$ cat config.mk
export PLATFORM = asap7
export DESIGN_NAME = cpu_out_display
export DESIGN_NICKNAME = d
export VERILOG_FILES = /design/src/rtl/cpu_out_display_pkg.sv /design/src/rtl/cpu_out_display_hex_to_seg7.sv /design/src/rtl/cpu_out_display.sv
export SDC_FILE = /design/constraint.sdc
export NUM_CORES = 1
export LEC_CHECK = 0
export ABC_AREA = 1
export BUFFER_PORTS_ARGS = -buffer_cell BUFx2_ASAP7_75t_R
export CAP_MARGIN = 25
export CORE_MARGIN = 1.2
export CORE_UTILIZATION = 50
export CORNER = WC
export CTS_CLUSTER_DIAMETER = 10
export DETAILED_ROUTE_END_ITERATION = 8
export GPL_TIMING_DRIVEN = 0
export PLACE_DENSITY = 0.78
export SYNTH_ARGS = -nofsm -noshare
export SYNTH_HDL_FRONTEND = slang
export SYNTH_SLANG_ARGS = --single-unit
$ cat constraint.sdc
# times in ps, capacitances in fF
create_clock -name boardCLK -period 710 [get_ports boardCLK]
set_clock_uncertainty 20 [all_clocks]
set_input_delay 71 -clock boardCLK [delete_from_list [all_inputs] [get_ports boardCLK]]
set_output_delay 71 -clock boardCLK [all_outputs]
set_load 5 [all_outputs]
$ cat src/rtl/cpu_out_display_pkg.sv
// Shared constants for the Aeolus cpuOut history display: digit count and
// active-low {g,f,e,d,c,b,a} hex font.
package aeolus_disp_pkg;

  localparam int unsigned NUM_DIGITS = 4;
  localparam int unsigned NIB_W      = 4;
  localparam int unsigned SEG_W      = 7;

  localparam logic [SEG_W-1:0] SEG_BLANK = 7'h7F;

  localparam logic [SEG_W-1:0] SEG_HEX_0 = 7'h40;
  localparam logic [SEG_W-1:0] SEG_HEX_1 = 7'h79;
  localparam logic [SEG_W-1:0] SEG_HEX_2 = 7'h24;
  localparam logic [SEG_W-1:0] SEG_HEX_3 = 7'h30;
  localparam logic [SEG_W-1:0] SEG_HEX_4 = 7'h19;
  localparam logic [SEG_W-1:0] SEG_HEX_5 = 7'h12;
  localparam logic [SEG_W-1:0] SEG_HEX_6 = 7'h02;
  localparam logic [SEG_W-1:0] SEG_HEX_7 = 7'h78;
  localparam logic [SEG_W-1:0] SEG_HEX_8 = 7'h00;
  localparam logic [SEG_W-1:0] SEG_HEX_9 = 7'h10;
  localparam logic [SEG_W-1:0] SEG_HEX_A = 7'h08;
  localparam logic [SEG_W-1:0] SEG_HEX_B = 7'h03;  // lower-case b
  localparam logic [SEG_W-1:0] SEG_HEX_C = 7'h46;
  localparam logic [SEG_W-1:0] SEG_HEX_D = 7'h21;  // lower-case d
  localparam logic [SEG_W-1:0] SEG_HEX_E = 7'h06;
  localparam logic [SEG_W-1:0] SEG_HEX_F = 7'h0E;

endpackage

$ cat src/rtl/cpu_out_display_hex_to_seg7.sv
// Combinational nibble to active-low 7-segment glyph decoder.
module hex_to_seg7
  import aeolus_disp_pkg::*;
(
  input  logic [NIB_W-1:0] i_nibble,
  output logic [SEG_W-1:0] o_seg_c
);

  always_comb begin
    o_seg_c = SEG_BLANK;
    case (i_nibble)
      4'h0:    o_seg_c = SEG_HEX_0;
      4'h1:    o_seg_c = SEG_HEX_1;
      4'h2:    o_seg_c = SEG_HEX_2;
      4'h3:    o_seg_c = SEG_HEX_3;
      4'h4:    o_seg_c = SEG_HEX_4;
      4'h5:    o_seg_c = SEG_HEX_5;
      4'h6:    o_seg_c = SEG_HEX_6;
      4'h7:    o_seg_c = SEG_HEX_7;
      4'h8:    o_seg_c = SEG_HEX_8;
      4'h9:    o_seg_c = SEG_HEX_9;
      4'hA:    o_seg_c = SEG_HEX_A;
      4'hB:    o_seg_c = SEG_HEX_B;
      4'hC:    o_seg_c = SEG_HEX_C;
      4'hD:    o_seg_c = SEG_HEX_D;
      4'hE:    o_seg_c = SEG_HEX_E;
      4'hF:    o_seg_c = SEG_HEX_F;
      default: o_seg_c = SEG_BLANK;
    endcase
  end

endmodule

$ cat src/rtl/cpu_out_display.sv
// Captures distinct consecutive cpuOut values into a 4-deep history and scans it
// onto a 4-digit common-anode display. Define DISP_HISTORY_BLANK_EN to blank unfilled slots.
module cpu_out_display
  import aeolus_disp_pkg::*;
#(
  parameter int unsigned SCAN_DIV = 25000
) (
  input  logic             boardCLK,
  input  logic             reset,
  input  logic [NIB_W-1:0] cpuOut,
  input  logic             hold,
  output logic [SEG_W-1:0] seg,
  output logic             dp,
  output logic [3:0]       an,
  output logic [NIB_W-1:0] latestValue,
  output logic             updatePulse
);

  localparam int unsigned DIV_W = 20;

  logic [NIB_W-1:0] r_hist [NUM_DIGITS];
  logic [3:0]       r_valid;
  logic             r_update;
  logic [DIV_W-1:0] r_div_cnt;
  logic [1:0]       r_digit_idx;
  logic [3:0]       r_an;
  logic [SEG_W-1:0] r_seg;
  logic             r_dp;

  logic             w_capture;
  logic [NIB_W-1:0] w_sel_nib;
  logic [SEG_W-1:0] w_hex_seg;
  logic [SEG_W-1:0] w_seg_nxt;
  logic             w_dp_nxt;

  assign w_capture = !hold && (!r_valid[0] || (cpuOut != r_hist[0]));

  // History shift register; valid saturates once all four slots are filled.
  always_ff @(posedge boardCLK or posedge reset) begin
    if (reset) begin
      for (int i = 0; i < int'(NUM_DIGITS); i++) r_hist[i] <= '0;
      r_valid  <= '0;
      r_update <= 1'b0;
    end else begin
      r_update <= w_capture;
      if (w_capture) begin
        for (int i = int'(NUM_DIGITS) - 1; i > 0; i--) r_hist[i] <= r_hist[i-1];
        r_hist[0] <= cpuOut;
        r_valid   <= r_valid[3] ? r_valid : {r_valid[2:0], 1'b1};
      end
    end
  end

  always_ff @(posedge boardCLK or posedge reset) begin
    if (reset) begin
      r_div_cnt   <= '0;
      r_digit_idx <= '0;
    end else if (r_div_cnt == DIV_W'(SCAN_DIV - 1)) begin
      r_div_cnt   <= '0;
      r_digit_idx <= r_digit_idx + 2'd1;
    end else begin
      r_div_cnt   <= r_div_cnt + DIV_W'(1);
    end
  end

  assign w_sel_nib = r_hist[r_digit_idx];

  hex_to_seg7 u_hex_to_seg7 (
    .i_nibble (w_sel_nib),
    .o_seg_c  (w_hex_seg)
  );

  // dp marks the newest entry, which always sits in digit 0.
  always_comb begin
    w_seg_nxt = w_hex_seg;
    w_dp_nxt  = (r_digit_idx != 2'd0);
`ifdef DISP_HISTORY_BLANK_EN
    if (!r_valid[r_digit_idx]) begin
      w_seg_nxt = SEG_BLANK;
      w_dp_nxt  = 1'b1;
    end
`endif
  end

  always_ff @(posedge boardCLK or posedge reset) begin
    if (reset) begin
      r_an  <= 4'b1111;
      r_seg <= SEG_BLANK;
      r_dp  <= 1'b1;
    end else begin
      r_an  <= ~(4'b0001 << r_digit_idx);
      r_seg <= w_seg_nxt;
      r_dp  <= w_dp_nxt;
    end
  end

  assign seg         = r_seg;
  assign dp          = r_dp;
  assign an          = r_an;
  assign latestValue = r_hist[0];
  assign updatePulse = r_update;

endmodule

* Word level (Yosys, flattened, before mapping) *
Memories as Yosys holds them, arrays and structs flattened. A register that Yosys moved wholly into a read port is not among the register bits.
Cells that the tools add are included.

cells by class
  add/subtract/negate cells = 2
  order comparisons = 1
  equality and inequality tests = 2
  shifts and indexed selects = 1
  mux-type cells = 5
  bitwise logic cells = 3
  reductions and logical operators = 6

operators with widths
  operator                                               count
  adder 20 x 1 -> 20 bit, second input constant          1
  equality test 20 x 15 -> 1 bit, second input constant  1
  2-to-1 mux 20 bit                                      1
  2-to-1 mux 4 bit                                       3
  binary-select mux 4 bit (select 2 bit)                 1
  inequality test 4 bit                                  1
  inverter 4 bit                                         1
  left shift 1 x 2 -> 4 bit, first input constant        1
  >= comparator 3 bit, second input constant             1
  inverter 2 -> 3 bit                                    1
  adder 2 x 1 -> 2 bit, second input constant            1
  zero test 1 bit                                        2
  AND reduction 2 bit                                    1
  nonzero test 2 bit                                     1
  logical AND 1 bit                                      1
  logical OR 1 bit                                       1
  inverter 1 bit                                         1

word-level totals
  register bits = 48
  memory bits (read-only) = 112
  memories kept = 1

memory list
  name              depth  width  rd ports  clocked after Yosys merged registers in  wr ports  RTL line                           source
  (name not given)  16     7      1         1                                        0         cpu_out_display_hex_to_seg7.sv:11  case (i_nibble)

* Depth between registers and ports, before layout *
Gate-level depths: netlist of run 1.

  depth after elaboration = 4
  gate-level depth with buffers = 9

* Modules after synthesis *
Synthesis of run 1 repeated with hierarchy kept, for this count alone.

unflattened totals
  cells, all modules = 312
  area total of the unflattened synthesis = 45.111 um^2

modules (own cells, without submodules)
  module           times used  cells each  area each (um^2)  sequential area each (um^2)
  cpu_out_display  1           272         40.576            20.470
  hex_to_seg7      1           40          4.534             0.000

* Worst setup path before layout of run 1 *
No wires, ideal clock.

  path type = flip-flop to flip-flop
  start = register r_hist, in the netlist latestValue[2]
  end = register r_hist, in the netlist latestValue[1]
  library setup time = 34.0 ps
  arrival time = 362.7 ps
  path slack = 293.2 ps
  cell stages (with the launch flop) = 7
  path buffers = 1
  cell sequence = DFFASRHQNx1 > XOR2x1 > NAND3x1 > OAI21x1 > BUFx6f > NAND2x1 > OA21x2

on the way
  longest elaborated chain between the ends = 3

RTL lines
  item                   RTL line               source
  from (decl)            cpu_out_display.sv:21  logic [NIB_W-1:0] r_hist [NUM_DIGITS];
  inequality test 4 bit  cpu_out_display.sv:36  assign w_capture = !hold && (!r_valid[0] || (cpuOut != r_hist[0]));
  logical OR 1 bit       cpu_out_display.sv:36
  logical AND 1 bit      cpu_out_display.sv:36

Every way passes these cells.
A chain may end at the register's enable or synchronous reset.

* Worst setup path in the final report of run 1 *
  start = register r_hist, in the netlist latestValue[2]
  end = register r_hist[6] (netlist bit)

The elaborated chain is that of the path after synthesis.

==> insert_results.sql, run 1 <==
INSERT INTO impl_metrics (metric_group, metric, value, unit) VALUES
('status', 'run_status', 'finished clean', ''),
('worst_setup_path', 'crit_path_start_kind', 'flop', ''),
('logic_synthesis', 'synth-compound-area-share', '13.41', '%'),
('timing', 'timing.hold.ws', '6.925', 'ps'),
('placed_design', 'placedCellCount', '475', ''),
('floorplanning', 'die_height', '11.91', 'um'),
('clock_network', 'h-tree-depth', '2', ''),
('clock_network', 'postCtsResizedCells', '0', ''),
('timing', 'timing.fmax', '2184', 'MHz'),
('clock_network', 'cts.sinks', '54', ''),
('finish', 'area_growth_syn_to_layout', '17.67', '%'),
('placed_design', 'preCtsSetupSlack', '262.5', 'ps'),
('timing', 'portion_of_the_clock_cycle_consumed_by_the_worst_path_in_the_final_layout', '64.48', '%'),
('timing', 'fin_hold_viols', '0', ''),
('worst_setup_path', 'worst_r2r_path_depth', '5', ''),
('route', 'routed_via_density', '5.622', ''),
('power_and_ir_drop', 'leakagePower', '525.7', 'nW'),
('logic_synthesis', 'synth-adder-area-share', '0', '%'),
('logic_synthesis', 'post_synth_instance_area', '45.23', 'sq um'),
('global_routing', 'grt_max_degree', '24', ''),
('power_and_ir_drop', 'net-switching-power', '0.05118', 'mW'),
('floorplanning', 'core-area', '86.75', 'sq um'),
('floorplanning', 'floorplan.die.width', '11.91', 'um'),
('logic_synthesis', 'synth_top_cell_by_area', 'DFFASRHQNx1', ''),
('global_routing', 'grt_first_pass_wirelength', '1223', 'um'),
('floorplanning', 'placement_rows', '34', ''),
('clock_network', 'cts_tree', 'done', ''),
('worst_setup_path', 'cp.arrival', '504', 'ps'),
('power_and_ir_drop', 'switching_share', '36.95', '%'),
('power_and_ir_drop', 'power.clock.fraction', '25.0', '%'),
('clock_network', 'clk_root_buffer_cell', 'BUFx2', ''),
('floorplanning', 'io_pins', '24', ''),
('logic_synthesis', 'synth.ff_latch_count', '54', ''),
('finish', 'antenna-diode-count', '0', ''),
('timing', 'setup-violations-final', '0', ''),
('clock_network', 'hold_fix_buffers_cts', '8', ''),
('logic_synthesis', 'post_synth_xor_area_fraction', '5.029', '%'),
('logic_synthesis', 'synth_commonest_cells', '54 x DFFASRHQNx1, 54 x NOR2x1, 52 x INVx1', ''),
('logic_synthesis', 'synth.top_cell.area_share', '45.26', '%'),
('min_path', 'min-delay-path-class', 'in2reg', ''),
('power_and_ir_drop', 'sequentialPowerShare', '47.5', '%'),
('logic_synthesis', 'netlist-cell-type-count', '27', ''),
('global_routing', 'grt_pass1_vias', '2757', ''),
('finish', 'finalInstanceArea', '53.22', 'sq um'),
('power_and_ir_drop', 'comb_power_share', '27.5', '%'),
('timing', 'setup_total_negative_slack', '0', 'ps'),
('clock_network', 'cts-buffers-inserted', '5', ''),
('placed_design', 'placement.cell_area', '51.82', 'sq um'),
('timing', 'final_critical_path_setup_slack', '252.2', 'ps'),
('clock_network', 'clk_pin_slew_worst_setup_hold_paths', '83', 'ps'),
('logic_synthesis', 'async_reset_ff_share', '100.0', '%'),
('power_and_ir_drop', 'vdd_ir_drop_max', '1.186', 'mV'),
('worst_setup_path', 'timing.setup.critical_path_class', 'reg2reg', ''),
('finish', 'drive_gt1_share', '22.41', '%'),
('worst_setup_path', 'maximum_fanout_along_the_worst_path', '10', ''),
('worst_setup_path', 'worstPathRequired', '756', 'ps'),
('logic_synthesis', 'area_share_of_and_or_nand_nor_cells_after_synthesis', '27.76', '%'),
('power_and_ir_drop', 'power.density_cell_area', '2603', 'nW/um^2'),
('clock_network', 'post_cts_setup_buffer_count', '0', ''),
('logic_synthesis', 'register_area_share_after_synthesis', '45.26', '%'),
('power_and_ir_drop', 'post-layout-total-power', '0.1385', 'mW'),
('finish', 'final_net_count', '430', ''),
('clock_network', 'clkLatencyLatePin', '92', 'ps'),
('worst_setup_path', 'endpoint_kind', 'flop', ''),
('min_path', 'min_delay_path_depth', '3', ''),
('finish', 'final_core_utilization', '61.34', '%'),
('global_routing', 'grt_remaining_overflow', '0', ''),
('placed_design', 'globalplace.congestion', '0.5531', ''),
('logic_synthesis', 'avgSynthCellArea', '0.1375', 'sq um'),
('placed_design', 'dp.final_hpwl', '535.9', 'um'),
('route', 'routed-via-count', '2766', '');
==> state kept, by name (all words and copies together) (netlist names) <==
name         flops
r_hist          12
r_div_cnt       20
r_digit_idx      2
an               4
r_valid          4
latestValue      4
updatePulse      1
seg              7
==> power by group through the flow <==
stage / registers, mW / logic [mW] / clock network [mW]
2_1_floorplan: 0.0669 / 0.0312 / 0
3_3_place_gp: 0.0675 / 0.0362 / 0
3_5_place_dp: 0.0675 / 0.0376 / 0
4_1_cts: 0.0658 / 0.0383 / 0.0352
5_1_grt: 0.0663 / 0.0406 / 0.0367
6_report: 0.0657 / 0.0382 / 0.0346
==> area by class of cell <==
class | count | area (sq um)
flip-flops and latches | 54 | 20.47
repair buffers | 34 | 2.916
inverters | 56 | 2.610
clock inverters | 2 | 0.2041
multi-input cells | 206 | 20.89
clock buffers | 6 | 0.5395
fillers | 472 | 33.53
plain buffers | 12 | 1.239
tie cells | 54 | 2.362
well taps | 68 | 1.983
==> critical path, stage by stage, from the launching register on <==
cell	delay (ps)
DFFASRHQNx1	145
XOR2x1	52
NAND3x1	21
OAI21x1	83
BUFx3	73
AO21x1	35
==> routing by layer <==
metal  GRT usage, %  wire (um)
M7                0          0
M6                0          0
M5            1.575         13
M4            1.698         54
M3            13.65        359
M2            14.94        274
==> cell usage in the layout (no fill, tap or decap), types with 2 or more instances in the layout <==
master	count
BUFx2	42
BUFx3	2
XOR2x2	11
AOI21x1	16
XOR2x1	2
INVx1	51
AND3x1	12
DFFASRHQNx1	54
OA21x2	8
AND2x2	14
AND4x1	6
NAND3x1	6
BUFx6f	4
NOR2x1	54
TIEHIx1	54
NAND2x1	41
AO21x1	13
OAI21x1	18
INVx3	2
INVx4	3
==> cell families after synthesis <==
group	count (synthesis)
AND/OR/NAND/NOR	136
AO/OA/AOI/OAI	56
XOR/XNOR	14
other	1
flip-flops	54
buffers and inverters	68
==> worst paths after layout <==
check                           slack (ps)                         end                        from
worst max-delay path                   252       r_hist[6]$_DFFE_PP0P_  latestValue[2]$_DFFE_PP0P_
worst min-delay path                     7  latestValue[3]$_DFFE_PP0P_                   cpuOut[3]
worst max register to register         252       r_hist[6]$_DFFE_PP0P_  latestValue[2]$_DFFE_PP0P_
worst min register to register          48      r_valid[2]$_DFFE_PP0P_      r_valid[1]$_DFFE_PP0P_
max in group asynchronous              504             an[0]$_DFF_PP1_                       reset
min in group asynchronous               11      r_div_cnt[3]$_DFF_PP0_                       reset
Power figures use the tool's default switching activity.
==> run 2, diff against run 1 <==
--- a/config.mk
+++ b/config.mk
@@ -5,7 +5,7 @@
 export SDC_FILE = /design/constraint.sdc
 export NUM_CORES = 1
 export LEC_CHECK = 0
-export ABC_AREA = 1
+export ABC_AREA = 0
 export BUFFER_PORTS_ARGS = -buffer_cell BUFx2_ASAP7_75t_R
 export CAP_MARGIN = 25
 export CORE_MARGIN = 1.2
==> constraint.sdc (replaced) <==
# times in ps, capacitances in fF
create_clock -name boardCLK -period 470 [get_ports boardCLK]
set_clock_uncertainty 20 [all_clocks]
set_input_delay 47 -clock boardCLK [delete_from_list [all_inputs] [get_ports boardCLK]]
set_output_delay 47 -clock boardCLK [all_outputs]
set_load 5 [all_outputs]
==> run 2 against run 1 <==
Register-to-register slack worse by 280 ps. First-iteration DRC count up 25%. Combinational power up 15%. Power up 32%. The run now ends with setup timing unresolved. Worst hold slack worse by 1.8 ps. Final area down 7.3%. Core utilization up 3.1 points. Non-clock buffer count up 21. Count of clock-buffer cells in the layout unchanged. Setup slack worse by 280 ps. Global-route usage down 0.50 points. Routed wire length down 14%.
==> insert_results.sql, run 2 <==
INSERT INTO impl_metrics (metric_group, metric, value, unit) VALUES
('timing', 'timing.hold.ws', '5.165', 'ps'),
('finish', 'most-common-layout-cells', '69 x BUFx2, 54 x DFFASRHQNx1, 54 x TIEHIx1, 26 x INVx1', ''),
('logic_synthesis', 'synth.top_cell.area_share', '51.15', '%'),
('status', 'violated_checks', 'setup timing', ''),
('placed_design', 'dp.final_hpwl', '431.3', 'um'),
('worst_setup_path', 'setup.reg_to_reg.worst_slack', '-25', 'ps'),
('finish', 'layout_commonest_cell', 'BUFx2', ''),
('logic_synthesis', 'post_synth_instance_area', '40.02', 'sq um'),
('route', 'routed-via-count', '2583', ''),
('logic_synthesis', 'count_of_synthesis_stage_warnings_from_yosys', '1', ''),
('logic_synthesis', 'async_reset_ff_share', '100.0', '%'),
('global_routing', 'grt_remaining_overflow', '0', ''),
('timing', 'worst_pin_slew', '132.8', 'ps'),
('placed_design', 'preCtsSetupSlack', '-76.56', 'ps'),
('timing', 'setup_total_negative_slack', '-87.05', 'ps'),
('finish', 'finalInstanceArea', '49.34', 'sq um'),
('worst_setup_path', 'worst_r2r_path_depth', '5', ''),
('placed_design', 'globalplace.congestion', '0.5751', ''),
('floorplanning', 'start_util', '52.31', '%'),
('worst_setup_path', 'timing.setup.critical_path_class', 'reg2reg', ''),
('worst_setup_path', 'launching_point_of_the_worst_reg2reg_path', 'r_div_cnt[4]$_DFF_PP0_', ''),
('worst_setup_path', 'maximum_fanout_along_the_worst_path', '6', ''),
('timing', 'maxSlewHeadroom', '58.49', '%'),
('route', 'remaining_drc_errors', '0', ''),
('route', 'route.final.wire_length', '605', 'um'),
('clock_network', 'cts.sinks', '54', ''),
('global_routing', 'global_route_m2_usage', '13.12', '%'),
('worst_setup_path', 'worstPathRequired', '513', 'ps'),
('placed_design', 'placedCellCount', '395', ''),
('power_and_ir_drop', 'power.density_cell_area', '3706', 'nW/um^2'),
('clock_network', 'clk_pin_slew_worst_setup_hold_paths', '77', 'ps'),
('finish', 'instances_no_fill', '433', ''),
('worst_setup_path', 'critical_path.reg2reg.endpoint', 'r_div_cnt[17]$_DFF_PP0_', ''),
('finish', 'final_net_count', '375', ''),
('timing', 'timing.fmax', '2018', 'MHz'),
('finish', 'antenna-diode-count', '0', ''),
('route', 'drt_iter0_drc', '85', ''),
('route', 'drtPass1Iterations', '4', ''),
('clock_network', 'clkLatencyLatePin', '89', 'ps'),
('logic_synthesis', 'synth.ff_latch_count', '54', ''),
('floorplanning', 'die_height', '11.35', 'um'),
('clock_network', 'max-clock-path-buffers', '2', ''),
('logic_synthesis', 'synthCells', '254', ''),
('logic_synthesis', 'synth_flop_cell', 'DFFASRHQNx1', ''),
('logic_synthesis', 'netlist-cell-type-count', '28', ''),
('floorplanning', 'core-area', '76.52', 'sq um'),
('finish', 'area_growth_syn_to_layout', '23.28', '%'),
('power_and_ir_drop', 'leakagePower', '478.2', 'nW'),
('timing', 'grt_setup_unrepaired', 'yes', ''),
('worst_setup_path', 'cp.arrival', '539', 'ps'),
('global_routing', 'grt_first_pass_wirelength', '1029', 'um'),
('placed_design', 'placement.cell_area', '46.28', 'sq um'),
('logic_synthesis', 'avgSynthCellArea', '0.1576', 'sq um'),
('status', 'run_status', 'finished with violations', ''),
('finish', 'regMostFlops', 'r_div_cnt', ''),
('clock_network', 'cts_tree', 'done', ''),
('power_and_ir_drop', 'post-layout-total-power', '0.1828', 'mW'),
('worst_setup_path', 'endpoint_kind', 'flop', ''),
('clock_network', 'clk_root_buffer_cell', 'BUFx2', ''),
('logic_synthesis', 'synth.area.top_cells', 'DFFASRHQNx1 51%, XOR2x2 5.2%, NAND2x1 4.2%, AND2x2 3.9%, INVx1 3.3%', ''),
('logic_synthesis', 'synth_commonest_cells', '54 x DFFASRHQNx1, 30 x INVx1, 19 x NAND2x1', ''),
('global_routing', 'grt_use_m3', '12.63', '%'),
('floorplanning', 'floorplan.die_area', '128.7', 'sq um'),
('placed_design', 'port_bufs', '23', ''),
('global_routing', 'grt_max_usage_layer', 'M2', ''),
('floorplanning', 'io_pins', '24', ''),
('global_routing', 'global_route.usage.m4', '2.043', '%'),
('worst_setup_path', 'crit_path_start_kind', 'flop', ''),
('floorplanning', 'floorplan.die.width', '11.35', 'um'),
('logic_synthesis', 'register_area_share_after_synthesis', '51.15', '%'),
('clock_network', 'h-tree-depth', '2', ''),
('timing', 'setup-violations-final', '8', ''),
('route', 'routed_via_density', '5.965', ''),
('finish', 'drive_gt1_share', '40.38', '%'),
('global_routing', 'grt_pass1_vias', '2381', ''),
('floorplanning', 'placement_rows', '32', ''),
('clock_network', 'cts-buffers-inserted', '5', ''),
('finish', 'largest_reg_flops', '20', ''),
('global_routing', 'grt_max_degree', '29', ''),
('route', 'route.antenna.remaining_nets', '0', ''),
('finish', 'final_core_utilization', '64.48', '%'),
('min_path', 'min-delay-path-class', 'in2async', ''),
('timing', 'portion_of_the_clock_cycle_consumed_by_the_worst_path_in_the_final_layout', '105.4', '%'),
('run', 'timing.max_cap.violations', '0', ''),
('timing', 'final_critical_path_setup_slack', '-25.42', 'ps'),
('logic_synthesis', 'synth_top_cell_by_area', 'DFFASRHQNx1', ''),
('route', 'post_drt_wl_per_cell', '1.397', 'um'),
('power_and_ir_drop', 'vdd_ir_drop_max', '1.336', 'mV'),
('global_routing', 'groute.usage.overall', '6.057', '%'),
('timing', 'fin_hold_viols', '0', ''),
('logic_synthesis', 'yosysMostFrequentCell', 'DFFASRHQNx1', ''),
('timing', 'maxSlewViolCount', '0', ''),
('timing', 'min_period', '495.4', 'ps');
## run 2: changes by cell type after synthesis, sizes merged, moves of 5 or more
cell   change
AO211      +5
OR3       +10
XNOR2      +5
OA211      +6
OAI21     -14
NOR2      -47
NAND2     -22
OR2        +7
NAND3      -5
INV       -26
AOI21     -10
## run 2: power breakdown
part / leakage (nW) / internal, mW / switching [mW]
sequential: 125 / 0.0836 / 0.00361
combinational: 341 / 0.0205 / 0.0232
clock: 12.1 / 0.0179 / 0.0335
total: 478 / 0.122 / 0.0603
## run 2: critical path: stages (launching register included)
cell,delay [ps]
DFFASRHQNx1,113
OR5x1,82
OR4x1,70
OR3x2,71
OR4x1,62
XOR2x2,51
## run 2: layer usage
metal / vias to the layer above / routed length [um]
M1: 1014 / -
M5: 0 / 11
M4: 13 / 56
M3: 122 / 307
M6: 0 / 0
M2: 1434 / 229
M7: - / 0
## run 2: area by class of cell
class                           instances  area, sq um
Fill cell                             410        27.18
Sequential cell                        54        20.47
Multi-Input combinational cell        156        17.32
Timing Repair Buffer                   56        4.330
Tie cell                               54        2.362
Tap cell                               64        1.866
Inverter                               30        1.400
Buffer                                 11       0.8311
Clock buffer                            6       0.5686
Clock inverter                          2       0.1895
## run 2: worst max path at each step
stage | start | end | slack (ps) | cells after the start
floorplan | r_div_cnt[1]$_DFF_PP0_ | r_div_cnt[17]$_DFF_PP0_ | -55 | 5
finish | r_div_cnt[4]$_DFF_PP0_ | r_div_cnt[17]$_DFF_PP0_ | -25 | 5
detailed placement | r_div_cnt[0]$_DFF_PP0_ | r_div_cnt[17]$_DFF_PP0_ | -77 | 5
CTS | r_div_cnt[1]$_DFF_PP0_ | r_div_cnt[17]$_DFF_PP0_ | -24 | 5
global route | r_div_cnt[4]$_DFF_PP0_ | r_div_cnt[17]$_DFF_PP0_ | -30 | 5
global placement | r_div_cnt[1]$_DFF_PP0_ | r_div_cnt[17]$_DFF_PP0_ | -71 | 5
## run 2: timing repair
| item | 4_1_cts | 5_1_grt |
|---|---|---|
| resized for setup | 4 | 3 |
| endpoints found under the hold margin | 31 | 0 |
| endpoints found under the setup margin | 20 | 17 |
| hold buffers | 14 | 0 |
| pin swaps | 6 | 4 |
| setup buffers | 14 | 4 |
## run 2: cell families after synthesis
logic type	synth area share, %
other	0.1093
flip-flops	51.15
AO/OA/AOI/OAI	14.13
buffers and inverters	5.647
adder cells (fa/ha/maj)	0.3279
XOR/XNOR	7.614
AND/OR/NAND/NOR	21.02
==> run 3, diff against run 2 <==
--- a/config.mk
+++ b/config.mk
@@ -15,6 +15,7 @@
 export DETAILED_ROUTE_END_ITERATION = 8
 export GPL_TIMING_DRIVEN = 0
 export PLACE_DENSITY = 0.78
+export RECOVER_POWER = 50
 export SYNTH_ARGS = -nofsm -noshare
 export SYNTH_HDL_FRONTEND = slang
 export SYNTH_SLANG_ARGS = --single-unit
==> run 3 against run 2 <==
The flow finishes with violations (slew limit, setup timing). Via count increased by 0.27%. Largest cell class unchanged. Non-clock buffer count unchanged. Power decreased by 0.21%. Setup slack improved by 0.92 ps. Core utilization decreased by 0.36 points. First-iteration DRC count increased by 18%. Die area unchanged. Highest routed layer unchanged. Routed wire length unchanged. Count of clock-buffer cells in the layout unchanged. Sequential cell count unchanged.
==> insert_results.sql, run 3 (synthesized netlist as in run 2, its figures left out) <==
INSERT INTO impl_metrics (metric_group, metric, value, unit) VALUES
('status', 'run_status', 'finished with violations', ''),
('status', 'violated_checks', 'slew limit, setup timing', ''),
('route', 'route.antenna.remaining_nets', '0', ''),
('power_and_ir_drop', 'comb_power_share', '23.8', '%'),
('clock_network', 'cts-buffers-inserted', '5', ''),
('worst_setup_path', 'crit_path_start_kind', 'flop', ''),
('worst_setup_path', 'endpoint', 'r_div_cnt[17]$_DFF_PP0_', ''),
('timing', 'min_period', '494.5', 'ps'),
('worst_setup_path', 'worstSetupPathDepth', '5', ''),
('floorplanning', 'start_util', '52.31', '%'),
('placed_design', 'preCtsSetupSlack', '-76.56', 'ps'),
('worst_setup_path', 'critical_path.slowest_cell', 'DFFASRHQNx1', ''),
('finish', 'layout_commonest_cell', 'BUFx2', ''),
('worst_setup_path', 'endpoint_kind', 'flop', ''),
('timing', 'maxSlewViolCount', '28', ''),
('route', 'drt_iter0_drc', '100', ''),
('finish', 'area_growth_syn_to_layout', '22.59', '%'),
('worst_setup_path', 'timing.critical_path.mode_cell', 'OR4x1', ''),
('route', 'wl_m4', '50', 'um'),
('route', 'remaining_drc_errors', '0', ''),
('worst_setup_path', 'maximum_fanout_along_the_worst_path', '6', ''),
('timing', 'maxSlewHeadroom', '-10.98', '%'),
('floorplanning', 'floorplan.die.width', '11.35', 'um'),
('clock_network', 'clk_root_buffer_cell', 'BUFx2', ''),
('finish', 'finalInstanceArea', '49.06', 'sq um'),
('floorplanning', 'core-area', '76.52', 'sq um'),
('global_routing', 'grt_first_pass_wirelength', '1029', 'um'),
('timing', 'worst_pin_slew', '355.2', 'ps'),
('route', 'm3RoutedLength', '308', 'um'),
('route', 'routed_via_density', '5.982', ''),
('worst_setup_path', 'critical_path.reg2reg.endpoint', 'r_div_cnt[17]$_DFF_PP0_', ''),
('clock_network', 'max-clock-path-buffers', '2', ''),
('global_routing', 'grt_pass1_vias', '2381', ''),
('power_and_ir_drop', 'sequentialPowerShare', '47.9', '%'),
('route', 'topRoutingLayerUsed', 'M5', ''),
('floorplanning', 'floorplan.die_area', '128.7', 'sq um'),
('clock_network', 'clk_pin_slew_worst_setup_hold_paths', '77', 'ps'),
('worst_setup_path', 'worst_r2r_path_depth', '5', ''),
('finish', 'most-common-layout-cells', '70 x BUFx2, 54 x DFFASRHQNx1, 54 x TIEHIx1, 27 x INVx1', ''),
('route', 'routed-via-count', '2590', ''),
('power_and_ir_drop', 'power.clock.fraction', '28.3', '%'),
('run', 'timing.max_cap.violations', '0', ''),
('power_and_ir_drop', 'switching_share', '33.10', '%'),
('finish', 'drive_gt1_share', '40.11', '%'),
('timing', 'fin_hold_viols', '0', ''),
('finish', 'final_core_utilization', '64.12', '%'),
('global_routing', 'groute.usage.overall', '6.057', '%'),
('floorplanning', 'die_height', '11.35', 'um'),
('timing', 'setup-violations-final', '8', ''),
('route', 'post_drt_wl_per_cell', '1.397', 'um'),
('finish', 'regMostFlops', 'r_div_cnt', ''),
('finish', 'antenna-diode-count', '0', ''),
('worst_setup_path', 'cell_family_contributing_the_most_delay_on_the_critical_path', 'simple AND/OR/NAND/NOR gates', ''),
('clock_network', 'cts.sinks', '54', ''),
('timing', 'timing.fmax', '2022', 'MHz'),
('timing', 'final_critical_path_setup_slack', '-24.50', 'ps'),
('finish', 'largest_reg_flops', '20', ''),
('timing', 'grt_setup_unrepaired', 'yes', ''),
('worst_setup_path', 'setup.worst_path.start', 'r_div_cnt[4]$_DFF_PP0_', ''),
('floorplanning', 'io_pins', '24', ''),
('power_and_ir_drop', 'p_int', '0.1216', 'mW'),
('power_and_ir_drop', 'leakagePower', '471.3', 'nW'),
('clock_network', 'h-tree-depth', '2', ''),
('power_and_ir_drop', 'vdd_ir_drop_max', '1.336', 'mV'),
('timing', 'portion_of_the_clock_cycle_consumed_by_the_worst_path_in_the_final_layout', '105.2', '%'),
('worst_setup_path', 'setup.reg_to_reg.worst_slack', '-25', 'ps'),
('route', 'routedLengthm2', '234', 'um'),
('power_and_ir_drop', 'power.density_cell_area', '3719', 'nW/um^2'),
('placed_design', 'globalplace.congestion', '0.5751', ''),
('worst_setup_path', 'timing.setup.critical_path_class', 'reg2reg', ''),
('finish', 'final_net_count', '375', ''),
('clock_network', 'clkLatencyLatePin', '89', 'ps'),
('min_path', 'min-delay-path-class', 'in2reg', ''),
('worst_setup_path', 'launching_point_of_the_worst_reg2reg_path', 'r_div_cnt[4]$_DFF_PP0_', ''),
('worst_setup_path', 'cp_cell_sequence', 'OR5x1 > OR4x1 > OR3x2 > OR4x1 > XOR2x2', ''),
('worst_setup_path', 'cp.buffers_inverters', '0', ''),
('placed_design', 'placement.cell_area', '46.28', 'sq um'),
('power_and_ir_drop', 'net-switching-power', '0.06040', 'mW'),
('power_and_ir_drop', 'post-layout-total-power', '0.1824', 'mW'),
('route', 'drtPass1Iterations', '4', ''),
('placed_design', 'dp.final_hpwl', '431.3', 'um'),
('global_routing', 'grt_remaining_overflow', '0', ''),
('floorplanning', 'placement_rows', '32', ''),
('worst_setup_path', 'cp.arrival', '539', 'ps'),
('global_routing', 'grt_max_degree', '29', ''),
('worst_setup_path', 'biggest_cell_delay_along_the_critical_path', '113', 'ps'),
('worst_setup_path', 'worstPathRequired', '514', 'ps'),
('clock_network', 'cts_tree', 'done', ''),
('route', 'route.final.wire_length', '605', 'um'),
('finish', 'instances_no_fill', '433', ''),
('placed_design', 'port_bufs', '23', ''),
('finish', 'fill_cells', '412', ''),
('placed_design', 'placedCellCount', '395', '');
-- run 3: changes by cell type in the layout (fill, tap and decap cells not counted) --
cell	delta
BUFx16f	-1
INVx1	+1
INVx3	-1
BUFx2	+1
-- run 3: through the flow --
step | setup TNS [ps] | hold slack [ps]
final | -78.81 | 11.87
after global routing | -126.2 | 7.628
after CTS | -74.06 | 5.934
after detailed placement | -484.5 | 63.75
after global placement | -1049 | 63.10
after floorplan | -217.8 | 37.59
-- run 3: power groups by stage --
stage / registers (mW) / clock network, mW / logic [mW]
finish: 0.0874 / 0.0517 / 0.0434
CTS: 0.0875 / 0.0520 / 0.0440
global placement: 0.0904 / 0 / 0.0399
floorplan: 0.0898 / 0 / 0.0340
detailed placement: 0.0903 / 0 / 0.0411
global route: 0.0879 / 0.0557 / 0.0458
-- run 3: timing repair --
action	CTS	global route
hold buffers	14	0
pin swaps	6	4
endpoints found under the setup margin	20	17
hold endpoints to repair	31	0
resized for setup	4	3
setup buffers	14	4
-- run 3: final cells by class --
type	count	area, sq um	share of cell area [%]
buffer	11	0.8311	1.694
tap	64	1.866	3.804
sequential	54	20.47	41.72
clock buffer	6	0.5686	1.159
timing repair buffer	56	4.082	8.321
clock inverter	2	0.1895	0.3863
tie	54	2.362	4.814
inverter	30	1.371	2.793
multi-input combinational	156	17.32	35.30
-- run 3: routing by layer --
metal / track usage [%] / up-vias
M7: 0 / -
M1: - / 1014
M6: 0 / 0
M3: 12.63 / 110
M4: 2.043 / 13
M5: 1.720 / 0
M2: 13.12 / 1453
-- run 3: worst min path at each step --
| stage | startpoint | to | slack, ps | depth (start not counted) |
|---|---|---|---|---|
| final | hold | r_valid[0]$_DFFE_PP0P_ | 12 | 4 |
| after global routing | hold | r_valid[0]$_DFFE_PP0P_ | 8 | 4 |
| after CTS | reset | r_div_cnt[5]$_DFF_PP0_ | 6 | 4 |
| after detailed placement | r_valid[1]$_DFFE_PP0P_ | r_valid[1]$_DFFE_PP0P_ | 64 | 1 |
| after global placement | r_valid[1]$_DFFE_PP0P_ | r_valid[1]$_DFFE_PP0P_ | 63 | 1 |
| after floorplan | cpuOut[0] | latestValue[0]$_DFFE_PP0P_ | 38 | 1 |
-- run 3: worst min-delay path, cell delays in order --
cell and delay, ps:
BUFx2 19, BUFx2 33, INVx1 25, AO21x1 35
